## src/rtl/otter_mem_arbiter_pkg.sv

```systemverilog
// Shared types for the OTTER memory-port arbiter: response owner tags and access sizes.
package otter_mem_pkg;

  typedef enum logic [1:0] {
    OWN_NONE = 2'd0,
    OWN_IF   = 2'd1,
    OWN_DM   = 2'd2
  } owner_t;

  localparam logic [1:0] SIZE_BYTE = 2'd0;
  localparam logic [1:0] SIZE_HALF = 2'd1;
  localparam logic [1:0] SIZE_WORD = 2'd2;

  localparam int unsigned STREAK_W = 4;

  // Tag pushed into the response pipe for the access issued this cycle.
  function automatic owner_t issue_owner(logic if_gnt, logic dm_gnt, logic dm_we);
    owner_t own;
    own = OWN_NONE;
    if (if_gnt)                own = OWN_IF;
    else if (dm_gnt && !dm_we) own = OWN_DM;
    return own;
  endfunction

endpackage

```

## src/rtl/otter_mem_arbiter_if.sv

```systemverilog
// Bus bundle between the IF/DM requesters, the arbiter and the shared memory port.
interface otter_mem_arbiter_if #(
  parameter int unsigned ADDR_W = 32
);

  logic              IF_REQ;
  logic [ADDR_W-1:0] IF_ADDR;
  logic              IF_GNT;
  logic              IF_RVALID;
  logic [31:0]       IF_RDATA;

  logic              DM_REQ;
  logic              DM_WE;
  logic [ADDR_W-1:0] DM_ADDR;
  logic [31:0]       DM_WDATA;
  logic [1:0]        DM_SIZE;
  logic              DM_SIGN;
  logic              DM_GNT;
  logic              DM_RVALID;
  logic [31:0]       DM_RDATA;

  logic              MEM_EN;
  logic              MEM_WE;
  logic [ADDR_W-1:0] MEM_ADDR;
  logic [31:0]       MEM_WDATA;
  logic [1:0]        MEM_SIZE;
  logic              MEM_SIGN;
  logic [31:0]       MEM_RDATA;

  // Arbiter side.
  modport slave (
    input  IF_REQ, IF_ADDR,
    output IF_GNT, IF_RVALID, IF_RDATA,
    input  DM_REQ, DM_WE, DM_ADDR, DM_WDATA, DM_SIZE, DM_SIGN,
    output DM_GNT, DM_RVALID, DM_RDATA,
    output MEM_EN, MEM_WE, MEM_ADDR, MEM_WDATA, MEM_SIZE, MEM_SIGN,
    input  MEM_RDATA
  );

  // Requester / memory side.
  modport master (
    output IF_REQ, IF_ADDR,
    input  IF_GNT, IF_RVALID, IF_RDATA,
    output DM_REQ, DM_WE, DM_ADDR, DM_WDATA, DM_SIZE, DM_SIGN,
    input  DM_GNT, DM_RVALID, DM_RDATA,
    input  MEM_EN, MEM_WE, MEM_ADDR, MEM_WDATA, MEM_SIZE, MEM_SIGN,
    output MEM_RDATA
  );

endinterface

```

## src/rtl/otter_mem_arbiter_rsp_tag_pipe.sv

```systemverilog
// LATENCY-deep delay line of owner tags; the output tag names who owns MEM_RDATA this cycle.
module otter_rsp_tag_pipe
  import otter_mem_pkg::*;
#(
  parameter int unsigned LATENCY = 1
) (
  input  logic   i_clk,
  input  logic   i_rst_n,
  input  owner_t i_tag,
  output owner_t o_tag
);

  owner_t r_pipe [LATENCY];

  always_ff @(posedge i_clk or negedge i_rst_n) begin
    if (!i_rst_n) begin
      for (int unsigned k = 0; k < LATENCY; k++) begin
        r_pipe[k] <= OWN_NONE;
      end
    end else begin
      r_pipe[0] <= i_tag;
      for (int unsigned k = 1; k < LATENCY; k++) begin
        r_pipe[k] <= r_pipe[k-1];
      end
    end
  end

  assign o_tag = r_pipe[LATENCY-1];

endmodule

```

## src/rtl/otter_mem_arbiter.sv

```systemverilog
// Shares one memory port between instruction fetch and data memory; DM wins conflicts
// until IF has lost MAX_STREAK in a row. Read data is routed back by a delayed owner tag.
module otter_mem_arbiter
  import otter_mem_pkg::*;
#(
  parameter int unsigned ADDR_W     = 32,
  parameter int unsigned LATENCY    = 1,
  parameter int unsigned MAX_STREAK = 4
) (
  input logic                CLK,
  input logic                RST_N,
  otter_mem_arbiter_if.slave bus
);

  logic [STREAK_W-1:0] r_streak;
  logic [STREAK_W-1:0] w_streak_nxt;
  logic                w_streak_full;
  logic                w_if_gnt;
  logic                w_dm_gnt;

  logic                w_mem_en;
  logic                w_mem_we;
  logic [ADDR_W-1:0]   w_mem_addr;
  logic [31:0]         w_mem_wdata;
  logic [1:0]          w_mem_size;
  logic                w_mem_sign;

  owner_t              w_push_tag;
  owner_t              w_rsp_tag;

  assign w_streak_full = (r_streak == STREAK_W'(MAX_STREAK));

  // Grants are qualified by RST_N so every output reads 0 while reset is held.
  always_comb begin
    w_dm_gnt = 1'b0;
    w_if_gnt = 1'b0;
    if (RST_N) begin
      w_dm_gnt = bus.DM_REQ && !(bus.IF_REQ && w_streak_full);
      w_if_gnt = bus.IF_REQ && !w_dm_gnt;
    end
  end

  always_comb begin
    w_streak_nxt = r_streak;
    if (!bus.IF_REQ || w_if_gnt) begin
      w_streak_nxt = '0;
    end else if (w_dm_gnt && !w_streak_full) begin
      w_streak_nxt = r_streak + 1'b1;
    end
  end

  always_ff @(posedge CLK or negedge RST_N) begin
    if (!RST_N) begin
      r_streak <= '0;
    end else begin
      r_streak <= w_streak_nxt;
    end
  end

  always_comb begin
    w_mem_en    = 1'b0;
    w_mem_we    = 1'b0;
    w_mem_addr  = '0;
    w_mem_wdata = '0;
    w_mem_size  = SIZE_BYTE;
    w_mem_sign  = 1'b0;
    if (w_dm_gnt) begin
      w_mem_en    = 1'b1;
      w_mem_we    = bus.DM_WE;
      w_mem_addr  = bus.DM_ADDR;
      w_mem_wdata = bus.DM_WDATA;
      w_mem_size  = bus.DM_SIZE;
      w_mem_sign  = bus.DM_SIGN;
    end else if (w_if_gnt) begin
      w_mem_en    = 1'b1;
      w_mem_addr  = bus.IF_ADDR;
      w_mem_size  = SIZE_WORD;
    end
  end

  assign bus.IF_GNT    = w_if_gnt;
  assign bus.DM_GNT    = w_dm_gnt;
  assign bus.MEM_EN    = w_mem_en;
  assign bus.MEM_WE    = w_mem_we;
  assign bus.MEM_ADDR  = w_mem_addr;
  assign bus.MEM_WDATA = w_mem_wdata;
  assign bus.MEM_SIZE  = w_mem_size;
  assign bus.MEM_SIGN  = w_mem_sign;

  assign w_push_tag = issue_owner(w_if_gnt, w_dm_gnt, bus.DM_WE);

  otter_rsp_tag_pipe #(
    .LATENCY (LATENCY)
  ) u_tag_pipe (
    .i_clk   (CLK),
    .i_rst_n (RST_N),
    .i_tag   (w_push_tag),
    .o_tag   (w_rsp_tag)
  );

  always_comb begin
    bus.IF_RVALID = 1'b0;
    bus.IF_RDATA  = '0;
    bus.DM_RVALID = 1'b0;
    bus.DM_RDATA  = '0;
    if (w_rsp_tag == OWN_IF) begin
      bus.IF_RVALID = 1'b1;
      bus.IF_RDATA  = bus.MEM_RDATA;
    end else if (w_rsp_tag == OWN_DM) begin
      bus.DM_RVALID = 1'b1;
      bus.DM_RDATA  = bus.MEM_RDATA;
    end
  end

endmodule
```

## src/flat_wrapper.sv

```systemverilog
// flat-port wrapper written by rule: the top's interface ports become plain ports
module otter_mem_arbiter_flat import otter_mem_pkg::*;
#(
  parameter int unsigned ADDR_W     = 32,
  parameter int unsigned LATENCY    = 1,
  parameter int unsigned MAX_STREAK = 4
)
  (CLK, RST_N, bus_IF_REQ, bus_IF_ADDR, bus_IF_GNT, bus_IF_RVALID, bus_IF_RDATA, bus_DM_REQ, bus_DM_WE, bus_DM_ADDR, bus_DM_WDATA, bus_DM_SIZE, bus_DM_SIGN, bus_DM_GNT, bus_DM_RVALID, bus_DM_RDATA, bus_MEM_EN, bus_MEM_WE, bus_MEM_ADDR, bus_MEM_WDATA, bus_MEM_SIZE, bus_MEM_SIGN, bus_MEM_RDATA);
  otter_mem_arbiter_if #(.ADDR_W(ADDR_W)) bus_i ();
  input logic CLK;
  input logic RST_N;
  input wire logic [$bits(bus_i.IF_REQ)-1:0] bus_IF_REQ;
  input wire logic [$bits(bus_i.IF_ADDR)-1:0] bus_IF_ADDR;
  output wire logic [$bits(bus_i.IF_GNT)-1:0] bus_IF_GNT;
  output wire logic [$bits(bus_i.IF_RVALID)-1:0] bus_IF_RVALID;
  output wire logic [$bits(bus_i.IF_RDATA)-1:0] bus_IF_RDATA;
  input wire logic [$bits(bus_i.DM_REQ)-1:0] bus_DM_REQ;
  input wire logic [$bits(bus_i.DM_WE)-1:0] bus_DM_WE;
  input wire logic [$bits(bus_i.DM_ADDR)-1:0] bus_DM_ADDR;
  input wire logic [$bits(bus_i.DM_WDATA)-1:0] bus_DM_WDATA;
  input wire logic [$bits(bus_i.DM_SIZE)-1:0] bus_DM_SIZE;
  input wire logic [$bits(bus_i.DM_SIGN)-1:0] bus_DM_SIGN;
  output wire logic [$bits(bus_i.DM_GNT)-1:0] bus_DM_GNT;
  output wire logic [$bits(bus_i.DM_RVALID)-1:0] bus_DM_RVALID;
  output wire logic [$bits(bus_i.DM_RDATA)-1:0] bus_DM_RDATA;
  output wire logic [$bits(bus_i.MEM_EN)-1:0] bus_MEM_EN;
  output wire logic [$bits(bus_i.MEM_WE)-1:0] bus_MEM_WE;
  output wire logic [$bits(bus_i.MEM_ADDR)-1:0] bus_MEM_ADDR;
  output wire logic [$bits(bus_i.MEM_WDATA)-1:0] bus_MEM_WDATA;
  output wire logic [$bits(bus_i.MEM_SIZE)-1:0] bus_MEM_SIZE;
  output wire logic [$bits(bus_i.MEM_SIGN)-1:0] bus_MEM_SIGN;
  input wire logic [$bits(bus_i.MEM_RDATA)-1:0] bus_MEM_RDATA;
  assign bus_i.IF_REQ = bus_IF_REQ;
  assign bus_i.IF_ADDR = bus_IF_ADDR;
  assign bus_IF_GNT = bus_i.IF_GNT;
  assign bus_IF_RVALID = bus_i.IF_RVALID;
  assign bus_IF_RDATA = bus_i.IF_RDATA;
  assign bus_i.DM_REQ = bus_DM_REQ;
  assign bus_i.DM_WE = bus_DM_WE;
  assign bus_i.DM_ADDR = bus_DM_ADDR;
  assign bus_i.DM_WDATA = bus_DM_WDATA;
  assign bus_i.DM_SIZE = bus_DM_SIZE;
  assign bus_i.DM_SIGN = bus_DM_SIGN;
  assign bus_DM_GNT = bus_i.DM_GNT;
  assign bus_DM_RVALID = bus_i.DM_RVALID;
  assign bus_DM_RDATA = bus_i.DM_RDATA;
  assign bus_MEM_EN = bus_i.MEM_EN;
  assign bus_MEM_WE = bus_i.MEM_WE;
  assign bus_MEM_ADDR = bus_i.MEM_ADDR;
  assign bus_MEM_WDATA = bus_i.MEM_WDATA;
  assign bus_MEM_SIZE = bus_i.MEM_SIZE;
  assign bus_MEM_SIGN = bus_i.MEM_SIGN;
  assign bus_i.MEM_RDATA = bus_MEM_RDATA;
  otter_mem_arbiter #(.ADDR_W(ADDR_W), .LATENCY(LATENCY), .MAX_STREAK(MAX_STREAK)) u_core (.CLK(CLK), .RST_N(RST_N), .bus(bus_i));
endmodule
```

## config.mk

```make
export PLATFORM = ihp-sg13g2
export DESIGN_NAME = otter_mem_arbiter_flat
export DESIGN_NICKNAME = d
export VERILOG_FILES = /design/src/rtl/otter_mem_arbiter_pkg.sv /design/src/rtl/otter_mem_arbiter_if.sv /design/src/rtl/otter_mem_arbiter_rsp_tag_pipe.sv /design/src/rtl/otter_mem_arbiter.sv /design/src/flat_wrapper.sv
export SDC_FILE = /design/constraint.sdc
export NUM_CORES = 1
export LEC_CHECK = 0
export BUFFER_PORTS_ARGS = -buffer_cell sg13g2_buf_2
export CORE_ASPECT_RATIO = 2
export CORE_MARGIN = 25
export CORE_UTILIZATION = 37
export DETAILED_ROUTE_END_ITERATION = 12
export HOLD_SLACK_MARGIN = 0.05
export MAX_ROUTING_LAYER = Metal4
export PLACE_DENSITY = 0.88
export SETUP_SLACK_MARGIN = 0.05
export SLEW_MARGIN = 0
export SYNTH_ARGS = -nofsm -noshare
export SYNTH_HDL_FRONTEND = slang
export SYNTH_SLANG_ARGS = --single-unit
```

## constraint.sdc

```tcl
create_clock -name CLK -period 2.12 [get_ports CLK]
set_input_delay 0.106 -clock CLK [delete_from_list [all_inputs] [get_ports CLK]]
set_output_delay 0.106 -clock CLK [all_outputs]
set_load 0.005 [all_outputs]
```

# Word-level counts from Yosys, hierarchy flattened

Cells that the tools add are included.

Bits in registers: 6
Latch bits: 0
Memory bits (writable): 0
Memory bits (read-only): 0
Bits of input ports: 136
Output and inout port bits: 137
Logic and storage cells: 39
Memories: 0

Add/sub/neg operators: 1
Multipliers: 0
Divide/modulo/power cells: 0
$lt $le $gt $ge: 0
Equal/unequal tests: 3
Shift-type cells: 0
Multiplexer cells: 21
Bitwise gates (word level): 0
Reduce and logical (&&, ||, !) cells: 12

Operator list:

| cell                                                                   | number |
|---|---|
| 32-bit 2-to-1 mux                                                      | 6 |
| 1-bit 2-to-1 mux                                                       | 9 |
| 2-bit 2-to-1 mux                                                       | 4 |
| 4-bit 2-to-1 mux                                                       | 2 |
| 1-bit logical AND                                                      | 5 |
| 1-bit logical NOT                                                      | 5 |
| 4-bit by 1-bit adder with 4-bit output (second input constant)         | 1 |
| 4-bit by 3-bit equality test with 1-bit output (second input constant) | 1 |
| 2-bit by 1-bit equality test with 1-bit output (second input constant) | 1 |
| 2-bit equality test (second input constant)                            | 1 |
| 2-bit nonzero test                                                     | 1 |
| 1-bit logical OR                                                       | 1 |

# Logic depth before layout (Yosys ltp)

Gate-level depths: netlist of the first run.

Depth after elaboration: 9
Gate-level depth with buffers: 8

# By module

A second synthesis of the first run with hierarchy kept.

Cell total of the unflattened synthesis: 267
Area total of the unflattened synthesis: 2707.0 µm²

By module, submodules not included:

| module             | times used | cells each | area each (µm²) |
|---|---|---|---|
| otter_mem_arbiter  | 1          | 265        | 2609.0 |
| otter_rsp_tag_pipe | 1          | 2          | 98.0 |

# Worst setup path after synthesis of the first run

No wires, ideal clock.

Path type: register to output
From: register u_core.r_streak[2]
To: output port bus_MEM_WDATA[22]
Arrival time: 827 ps
Slack: 1187 ps
Cell stages (with the launch flop): 8
Path buffers: 3
Path through: dfrbpq_1 -> nand2b_1 -> or4_1 -> buf_4 -> and3_1 -> buf_4 -> buf_8 -> and2_1

Longest elaborated chain between the ends: 6

RTL lines:

| element                                        | RTL line                | text |
|---|---|---|
| from (decl)                                    | otter_mem_arbiter.sv:15 | `logic [STREAK_W-1:0] r_streak;` |
| from (signal assigned)                         | otter_mem_arbiter.sv:56 | `r_streak <= w_streak_nxt;` |
| 4-bit by 3-bit equality test with 1-bit output | otter_mem_arbiter.sv:31 | `assign w_streak_full = (r_streak == STREAK_W'(MAX_STREAK));` |
| 1-bit logical AND                              | otter_mem_arbiter.sv:38 | `w_dm_gnt = bus.DM_REQ && !(bus.IF_REQ && w_streak_full);` |
| 1-bit logical NOT                              | otter_mem_arbiter.sv:38 |  |
| 1-bit logical AND                              | otter_mem_arbiter.sv:38 |  |
| 1-bit 2-to-1 mux                               | otter_mem_arbiter.sv:37 | `if (RST_N) begin` |
| net bus_DM_GNT                                 | flat_wrapper.sv:23      | `output wire logic [$bits(bus_i.DM_GNT)-1:0] bus_DM_GNT;` |
| 32-bit 2-to-1 mux                              | otter_mem_arbiter.sv:67 | `if (w_dm_gnt) begin` |
| to (decl)                                      | flat_wrapper.sv:29      | `output wire logic [$bits(bus_i.MEM_WDATA)-1:0] bus_MEM_WDATA;` |

The timed path passes the listed nets, and every way through them passes these cells.

# Worst setup path after layout of the first run

From: register u_core.r_streak[2]
To: output port bus_MEM_ADDR[27]

Longest elaborated chain between the ends: 9
Elaborated cells between the ends (all ways): 10

RTL lines:

| element                                            | RTL line                | text |
|---|---|---|
| 4-bit by 3-bit equality test with 1-bit output (*) | otter_mem_arbiter.sv:31 |  |
| 1-bit logical AND (*)                              | otter_mem_arbiter.sv:38 |  |
| 1-bit logical NOT (*)                              | otter_mem_arbiter.sv:38 |  |
| 1-bit logical AND (*)                              | otter_mem_arbiter.sv:38 |  |
| 1-bit logical NOT                                  | otter_mem_arbiter.sv:39 | `w_if_gnt = bus.IF_REQ && !w_dm_gnt;` |
| 1-bit logical AND                                  | otter_mem_arbiter.sv:39 |  |
| 1-bit 2-to-1 mux                                   | otter_mem_arbiter.sv:37 |  |
| 32-bit 2-to-1 mux                                  | otter_mem_arbiter.sv:74 | `end else if (w_if_gnt) begin` |
| 32-bit 2-to-1 mux (*)                              | otter_mem_arbiter.sv:67 |  |
| to (decl)                                          | flat_wrapper.sv:28      | `output wire logic [$bits(bus_i.MEM_ADDR)-1:0] bus_MEM_ADDR;` |

Mark *: on every way between the ends. The rest lies on a longest branch, timed or not.

==> results of run 1 <==
-- critical path: cells and delay by family (launching register included) --
family                 cells  cell delay [ns]
AOI/OAI and AO/OA          2             0.22
buffers and inverters      4             0.56
DFF                        1             0.22
and+or+nand+nor            2             0.31
-- registers in the layout, indices dropped and copies added (netlist names) --
| signal | cells |
|---|---|
| u_core.r_streak | 4 |
| u_core.u_tag_pipe.o_tag | 2 |
-- layer usage --
| metal | part of all wire | vias up | global-route usage |
|---|---|---|---|
| Metal1 | - | 1568 | - |
| Metal2 | 0.57 | 1423 | 0.312 |
| Metal3 | 0.40 | 93 | 0.150 |
| Metal4 | 0.035 | 0 | 0.00209 |
| Metal5 | 0 | - | - |
-- worst max path at each step --
stage | end | depth (start not counted) | from | slack, ns
floorplan | bus_MEM_WDATA[22] | 7 | u_core.r_streak[2]$_DFFE_PN0P_ | 1.19
global placement | bus_MEM_ADDR[0] | 9 | bus_IF_REQ | 0.76
detailed placement | bus_MEM_ADDR[27] | 9 | bus_IF_REQ | 0.72
CTS | bus_MEM_ADDR[19] | 8 | u_core.r_streak[2]$_DFFE_PN0P_ | 0.56
global route | bus_MEM_ADDR[9] | 8 | u_core.r_streak[2]$_DFFE_PN0P_ | 0.41
finish | bus_MEM_ADDR[27] | 8 | u_core.r_streak[2]$_DFFE_PN0P_ | 0.55
-- power groups by stage --
stage / logic, µW / clock network [µW] / registers (µW)
final: 288 / 77.6 / 158
after global routing: 315 / 84.6 / 158
after CTS: 288 / 79.2 / 158
after detailed placement: 287 / 0 / 160
after global placement: 279 / 0 / 159
after floorplan: 109 / 0 / 159
-- cell families (layout without fill, tap and decap cells) --
group | count (synthesis) | in the layout
flip-flops | 6 | 6
buffers and inverters | 40 | 324
AND/OR/NAND/NOR | 184 | 184
multiplexers | 1 | 1
AO/OA/AOI/OAI | 72 | 72
-- layout make-up --
cell class	count	area, µm²
clock buffers	3	43.5
fillers	440	2400
inverters	4	23.6
multi-input cells	257	2400
flip-flops and latches	6	294
repair buffers	317	2790
-- per-stage QoR --
| step | cell area [µm²] | utilization | hold slack (ns) | setup slack (ns) |
|---|---|---|---|---|
| global placement | 5520 | 0.693 | 0.229 | 0.765 |
| finish | 5560 | 0.698 | 0.0674 | 0.552 |
| detailed placement | 5520 | 0.693 | 0.230 | 0.722 |
| floorplan | 3080 | - | 0.159 | 1.19 |
| global route | 5560 | 0.698 | 0.0612 | 0.412 |
| CTS | 5560 | 0.698 | 0.0614 | 0.564 |
-- cell usage after synthesis --
cell type,count,area share
or4_1,1,0.0047
buf_2,4,0.012
mux2_1,1,0.0059
a21o_1,32,0.13
inv_2,1,0.0024
nor2_1,3,0.0071
nor3_1,1,0.0029
a21oi_1,37,0.11
and2_1,99,0.29
and3_1,1,0.0041
buf_1,25,0.059
nor4_1,1,0.0035
nand2_1,35,0.083
o21ai_1,2,0.0059
buf_8,4,0.031
buf_4,3,0.014
inv_1,3,0.0053
nand2b_1,2,0.0059
dfrbpq_1,6,0.096
nand4_1,2,0.0071
nor2b_1,4,0.012
a22oi_1,1,0.0035
nand3_1,35,0.10
-- placed cells by master (no fill, tap or decap) --
master | Yosys | layout
nor4_1 | 1 | 1
nand2b_1 | 2 | 2
and2_1 | 99 | 99
or4_1 | 1 | 1
nand4_1 | 2 | 2
nand3_1 | 35 | 35
buf_1 | 25 | 45
a22oi_1 | 1 | 1
o21ai_1 | 2 | 2
a21o_1 | 32 | 32
a21oi_1 | 37 | 37
buf_4 | 3 | 3
inv_2 | 1 | 1
nor3_1 | 1 | 1
mux2_1 | 1 | 1
buf_2 | 4 | 272
dfrbpq_1 | 6 | 6
inv_1 | 3 | 3
nor2b_1 | 4 | 4
nor2_1 | 3 | 3
nand2_1 | 35 | 35
and3_1 | 1 | 1
==> results.py, run 1 <==
metrics = {
    "synthesis": {
        "synth_comb_area_leader": "simple AND/OR/NAND/NOR gates",
        "yosysWarnings": 1,
        "yosysSeqAreaShare": 0.0955,
        "netlist_instances": 303,
        "synthXorXnorAreaFrac": 0,
        "syn-cell-area_um2": 3080,
        "synth.area.mux_share": 0.00590,
        "syn_area_per_cell_um2": 10.2,
        "synth_compound_area_frac": 0.251,
        "synth_cell_type_count": 23,
        "synthSimpleGateAreaFrac": 0.525,
        "ys_ff_latch": 6,
        "synth_nets": 439,
    },
    "routing": {
        "wl_metal2_um": 9970,
        "drt_iter0_drc": 210,
        "wl_um": 17600,
        "drc_errors": 0,
        "viasPerCell": 5.25,
        "route.metal3.wl_um": 7010,
        "dr.pass1.iters": 4,
        "vias": 3084,
        "ant_nets": 0,
        "metal4_length_um": 610,
        "wire_per_inst_um": 30.0,
    },
    "setup_path": {
        "critPathLaunchType": "flip-flop",
        "worstPathCellList": "nand2b_1, or4_1, buf_1, buf_1, buf_1, a21o_1, a21oi_1, buf_2",
        "rr_endpoint": "u_core.u_tag_pipe.o_tag[1]$_DFF_PN0_",
        "cp-end-kind": "output pin",
        "worstSetupPathType": "flip-flop to output pin",
        "r2r_slack_ns": 1.05,
        "slowest_delay_ns": 0.22,
        "arrival_ns": 1.46,
        "r2r_start": "u_core.r_streak[2]$_DFFE_PN0P_",
        "ff2ff_path_depth": 5,
        "slowest_stage": "dfrbpq_1",
        "crit_required_ns": 2.01,
        "critPathMaxFanout": 8,
        "crit_top_cell": "buf_1",
    },
    "sta": {
        "hold_viol": 0,
        "slew_violations": 0,
        "slew_headroom": 0.907,
        "fin_crit_ns": 1.57,
        "fin_tns_setup_ns": 0,
        "post-route-period-util": 0.740,
        "fanout_violations": 0,
        "clock_skew_ns": 0.00105,
        "setup-violations-final": 0,
        "fmax_mhz": 638,
        "worstMarginPinSlew_ns": 0.234,
        "rsz0062_at_grt": "false",
    },
    "clock_tree": {
        "path_clk_slew_ns": 0.03,
        "ctsHtreeMaxLevel": 1,
        "cts_buffer_depth": 2,
        "hold_buffers": 0,
        "cts-root-buf": "buf_4",
        "cts_tree": "built",
        "cts.repair.resized": 0,
        "cts_inserted_buffers": 3,
        "clock_latency_ns": 0.16,
        "cts_setup_buffers": 0,
        "clock-sinks": 6,
    },
    "floorplan": {
        "start_util": 0.386,
        "core_area_um2": 7960,
        "tap_cells": 0,
        "dieArea_um2": 20500,
        "die_h_um": 179,
        "ioPinCount": 273,
        "die_w_um": 114,
        "rows": 33,
    },
    "pwr": {
        "seq_power_share": 0.302,
        "power_uw": 524,
        "ir_drop_v": 0.00202,
        "p_leak_uw": 0.191,
        "p_switching_uw": 157,
        "p_int_uw": 367,
        "clkPwrFrac": 0.148,
        "combPwrFrac": 0.550,
        "powerDensity_nw_per_um2": 94.3,
        "switching_share": 0.299,
    },
    "hold_path": {
        "worstHoldPathType": "input pin to flip-flop",
        "hold_depth": 2,
        "hold_start": "bus_DM_WE",
        "hold_path_end": "u_core.u_tag_pipe.o_tag[1]$_DFF_PN0_",
    },
    "finish": {
        "stdcell_count": 587,
        "diodes": 0,
        "area_delta_synth_final_pct": 80.7,
        "drive_above_1_share": 0.470,
        "nets": 725,
    },
    "grt": {
        "grt.total_usage": 0.154,
        "antenna_found_initial": 0,
        "overflow": 0,
        "grt_pass1_wl_um": 23600,
        "grt_max_degree": 9,
        "first_global_vias": 2875,
    },
    "job": {
        "drv_cap": 0,
    },
    "run_status": {
        "outcome": "complete, no violations",
    },
    "placement": {
        "gp_congestion": 0.813,
        "hpwl_um": 16100,
        "placed_cells": 584,
        "port_buffers": 272,
    },
}
No activity file was read; power rests on OpenSTA's default activity.
==> run 2, diff against run 1 <==
- CORE_UTILIZATION: 37 -> 34
- PLACE_DENSITY: 0.88 -> 0.81
- clock period: 2.12 -> 1.45 ns (I/O delays scaled with it)
==> results.py, run 2 (synthesized netlist as in run 1, its figures left out) <==
metrics = {
    "routing": {
        "ant_nets": 0,
        "vias": 3031,
        "wl_um": 17800,
        "metal4_length_um": 604,
        "route.metal3.wl_um": 6950,
        "wire_per_inst_um": 29.9,
        "drt_iter0_drc": 266,
        "viasPerCell": 5.09,
        "dr.pass1.iters": 4,
        "wl_metal2_um": 10300,
        "drc_errors": 0,
    },
    "grt": {
        "grt_max_degree": 9,
        "grt_pass1_wl_um": 24300,
        "first_global_vias": 2947,
        "antenna_found_initial": 0,
        "overflow": 0,
        "grt.total_usage": 0.148,
        "busiest_layer": "Metal2",
        "metal3_usage": 0.146,
        "grtUsagemetal4": 0.00656,
        "use_metal2": 0.294,
    },
    "floorplan": {
        "start_util": 0.349,
        "die_h_um": 185,
        "ioPinCount": 273,
        "core_area_um2": 8830,
        "dieArea_um2": 21600,
        "die_w_um": 117,
        "tap_cells": 0,
        "rows": 35,
    },
    "finish": {
        "stdcell_count": 596,
        "area_delta_synth_final_pct": 83.8,
        "final_cell_mix": "buf_2, and2_1, buf_1, a21oi_1",
        "diodes": 0,
        "drive_above_1_share": 0.485,
        "final_common_cell": "buf_2",
        "regMostFlops": "u_core.r_streak",
        "fin_area_um2": 5660,
        "fillers": 521,
        "nets": 734,
        "largest_reg_flops": 4,
    },
    "pwr": {
        "p_leak_uw": 0.238,
        "powerDensity_nw_per_um2": 137,
        "power_uw": 774,
        "ir_drop_v": 0.00430,
    },
    "sta": {
        "holdWs_ns": 0.127,
        "fmax_mhz": 758,
        "rsz0062_at_grt": "true",
        "slew_headroom": 0.890,
        "post-route-period-util": 0.909,
        "fin_crit_ns": 1.32,
        "fin_tns_setup_ns": 0,
        "slew_violations": 0,
        "clock_skew_ns": 0.00249,
        "fanout_violations": 0,
        "worstMarginPinSlew_ns": 0.276,
        "setup-violations-final": 0,
        "hold_viol": 0,
    },
    "clock_tree": {
        "clock_latency_ns": 0.16,
        "path_clk_slew_ns": 0.03,
        "ctsHtreeMaxLevel": 1,
        "cts_buffer_depth": 2,
        "cts_setup_buffers": 0,
        "cts_tree": "built",
        "clock-sinks": 6,
        "cts_inserted_buffers": 3,
        "cts-root-buf": "buf_4",
    },
    "placement": {
        "gp_congestion": 0.815,
        "placed_cells": 592,
        "hpwl_um": 16300,
        "port_buffers": 272,
        "placed_area_um2": 5580,
    },
    "job": {
        "drv_cap": 0,
    },
    "setup_path": {
        "cp-end-kind": "output pin",
        "critPathMaxFanout": 8,
        "critPathLaunchType": "flip-flop",
        "arrival_ns": 1.25,
        "worstSetupPathType": "flip-flop to output pin",
        "crit_required_ns": 1.38,
    },
    "run_status": {
        "outcome": "complete, no violations",
    },
    "hold_path": {
        "worstHoldPathType": "input pin to flip-flop",
    },
}
## run 2: changes by cell type in the layout (fill, tap and decap cells not counted), sizes merged
cell / change
buf: +8
dlygate4sd3: +1
## run 2: report_power, final
group          internal, µW  switching (µW)  total (µW)
Sequential              229            2.39         231
Combinational           237             189         426
Clock                  75.3            41.2         117
Total                   541             233         774
## run 2: worst max-delay path: stages (launching register included)
cell and delay, ns:
dfrbpq_1 0.22, nand2b_1 0.07, or4_1 0.20, buf_2 0.13
buf_1 0.14, a21o_1 0.14, a21oi_1 0.08, buf_2 0.10
## run 2: layer usage
| metal | share of wire | up-vias |
|---|---|---|
| Metal3 | 0.39 | 74 |
| Metal5 | 0 | - |
| Metal2 | 0.58 | 1369 |
| Metal4 | 0.034 | 0 |
| Metal1 | - | 1588 |
## run 2: repair_timing
action,in CTS,in global routing
hold endpoints to repair,1,0
hold buffers,1,0
setup endpoints to repair,0,51
resized for setup,0,9
## run 2: cell type report
cell class / count / area [µm²] / area share
multi-input combinational: 257 / 2400 / 0.425
clock buffer: 3 / 43.5 / 0.00770
sequential: 6 / 294 / 0.0520
timing repair buffer: 326 / 2890 / 0.511
inverter: 4 / 23.6 / 0.00417
## run 2: through the flow
step,setup slack (ns),util
6_report,0.132,0.641
5_1_grt,0.0236,0.641
4_1_cts,0.0672,0.639
3_5_place_dp,0.251,0.632
3_3_place_gp,0.297,0.632
2_1_floorplan,0.551,-
## run 2: worst paths after layout
kind                                                 from                                   end  slack, ns  cells past startpoint
hold reg to reg            u_core.r_streak[3]$_DFFE_PN0P_        u_core.r_streak[3]$_DFFE_PN0P_       0.33                      2
setup / recovery           u_core.r_streak[2]$_DFFE_PN0P_                      bus_MEM_ADDR[16]       0.13                      7
hold / removal                                 bus_IF_REQ  u_core.u_tag_pipe.o_tag[0]$_DFF_PN0_       0.13                      3
max in group asynchronous                           RST_N        u_core.r_streak[1]$_DFFE_PN0P_       1.08                      2
setup reg to reg           u_core.r_streak[0]$_DFFE_PN0P_  u_core.u_tag_pipe.o_tag[1]$_DFF_PN0_       0.38                      5
min in group asynchronous                           RST_N        u_core.r_streak[3]$_DFFE_PN0P_       0.14                      1
==> run 3, diff against run 2 <==
- REMOVE_ABC_BUFFERS: not set -> 1
==> results.py, run 3 (synthesized netlist as in run 1, its figures left out) <==
metrics = {
    "floorplan": {
        "ioPinCount": 273,
        "start_util": 0.349,
        "die_h_um": 185,
        "tap_cells": 0,
        "dieArea_um2": 21600,
        "rows": 35,
        "core_area_um2": 8830,
        "die_w_um": 117,
    },
    "finish": {
        "finalCoreUtilization": 0.649,
        "final_cell_mix": "buf_2, and2_1, a21oi_1, nand2_1, nand3_1",
        "final_common_cell": "buf_2",
        "drive_above_1_share": 0.498,
        "nets": 734,
        "regMostFlops": "u_core.r_streak",
        "area_delta_synth_final_pct": 86.1,
        "multi_input_area_um2": 2400,
        "seq_area_um2": 298,
        "largest_reg_flops": 4,
        "diodes": 0,
        "fillers": 502,
    },
    "sta": {
        "slew_headroom": 0.891,
        "worstMarginPinSlew_ns": 0.274,
        "rsz0062_at_grt": "true",
        "slew_violations": 0,
        "clock_skew_ns": 0.00260,
        "fanout_violations": 0,
        "fin_crit_ns": 1.32,
        "post-route-period-util": 0.912,
        "hold_viol": 0,
        "fmax_mhz": 756,
        "setup-violations-final": 0,
    },
    "placement": {
        "gp_congestion": 0.841,
        "hpwl_um": 16000,
        "port_buffers": 272,
    },
    "grt": {
        "grt_pass1_wl_um": 24100,
        "grt.total_usage": 0.148,
        "grt_max_degree": 9,
        "overflow": 0,
        "first_global_vias": 2884,
        "antenna_found_initial": 0,
    },
    "setup_path": {
        "critPathMaxFanout": 8,
        "worstSetupPathType": "flip-flop to output pin",
        "critPathLaunchType": "flip-flop",
        "crit_required_ns": 1.38,
        "cp-end-kind": "output pin",
        "arrival_ns": 1.25,
    },
    "routing": {
        "vias": 3159,
        "dr.pass1.iters": 4,
        "ant_nets": 0,
        "viasPerCell": 5.30,
        "drc_errors": 0,
        "drt_iter0_drc": 210,
        "wl_um": 17600,
        "route.metal3.wl_um": 7570,
        "wire_per_inst_um": 29.5,
        "wl_metal2_um": 9430,
        "metal4_length_um": 581,
    },
    "clock_tree": {
        "path_clk_slew_ns": 0.03,
        "cts_inserted_buffers": 3,
        "ctsHtreeMaxLevel": 1,
        "cts_tree": "built",
        "cts_buffer_depth": 2,
        "clock_latency_ns": 0.16,
        "cts-root-buf": "buf_4",
        "clock-sinks": 6,
    },
    "pwr": {
        "ir_drop_v": 0.00533,
        "p_leak_uw": 0.237,
        "power_uw": 774,
        "powerDensity_nw_per_um2": 135,
    },
    "hold_path": {
        "worstHoldPathType": "input pin to flip-flop",
    },
    "run_status": {
        "outcome": "complete, no violations",
    },
    "job": {
        "drv_cap": 0,
    },
}
[run 3: final timing paths]
kind	from	end	slack [ns]	depth (start not counted)
max	u_core.r_streak[3]$_DFFE_PN0P_	bus_MEM_ADDR[13]	0.13	8
min	bus_IF_REQ	u_core.r_streak[3]$_DFFE_PN0P_	0.14	3
max reg2reg	u_core.r_streak[3]$_DFFE_PN0P_	u_core.u_tag_pipe.o_tag[0]$_DFF_PN0_	0.42	6
min reg2reg	u_core.r_streak[3]$_DFFE_PN0P_	u_core.r_streak[3]$_DFFE_PN0P_	0.32	2
max in group asynchronous	RST_N	u_core.r_streak[0]$_DFFE_PN0P_	0.96	3
min in group asynchronous	RST_N	u_core.u_tag_pipe.o_tag[0]$_DFF_PN0_	0.27	2
[run 3: layout make-up]
cell class                 instances  area share
inverter                           4     0.00412
timing repair buffer             326       0.517
multi-input combinational        257       0.420
clock buffer                       3     0.00760
sequential                         6      0.0519
[run 3: report_power, final]
part           internal, µW  switching, µW
sequential              229           2.51
clock                  75.3           39.6
combinational           237            190
[run 3: what timing repair did]
action / CTS / global route
hold endpoints to repair: 1 / 0
pin swaps: 1 / 1
hold buffers: 1 / 0
gates resized for setup: 0 / 19
setup buffers: 2 / 0
setup endpoints to repair: 8 / 44
[run 3: per-layer routing]
layer / vias up / part of all wire / track usage
Metal2: 1463 / 0.54 / 0.287
Metal1: 1586 / - / -
Metal4: 0 / 0.033 / 0.00197
Metal3: 110 / 0.43 / 0.154
Metal5: - / 0 / -
[run 3: stage by stage]
stage	hold slack (ns)	area (µm²)	instances	setup slack (ns)	setup TNS, ns
after floorplan	0.125	2720	267	-0.289	-8.99
after global placement	0.200	5570	590	0.258	0
after detailed placement	0.198	5570	590	0.180	0
after CTS	0.135	5650	596	0.0527	0
after global routing	0.153	5730	596	0.0323	0
final	0.140	5730	596	0.127	0
[run 3: critical path, cell delays in order (launching register included)]
cell      delay, ns
dfrbpq_2       0.19
nand2b_1       0.08
or4_1          0.22
buf_4          0.09
buf_4          0.09
buf_2          0.10
a21o_1         0.12
a21oi_1        0.08
buf_2          0.10
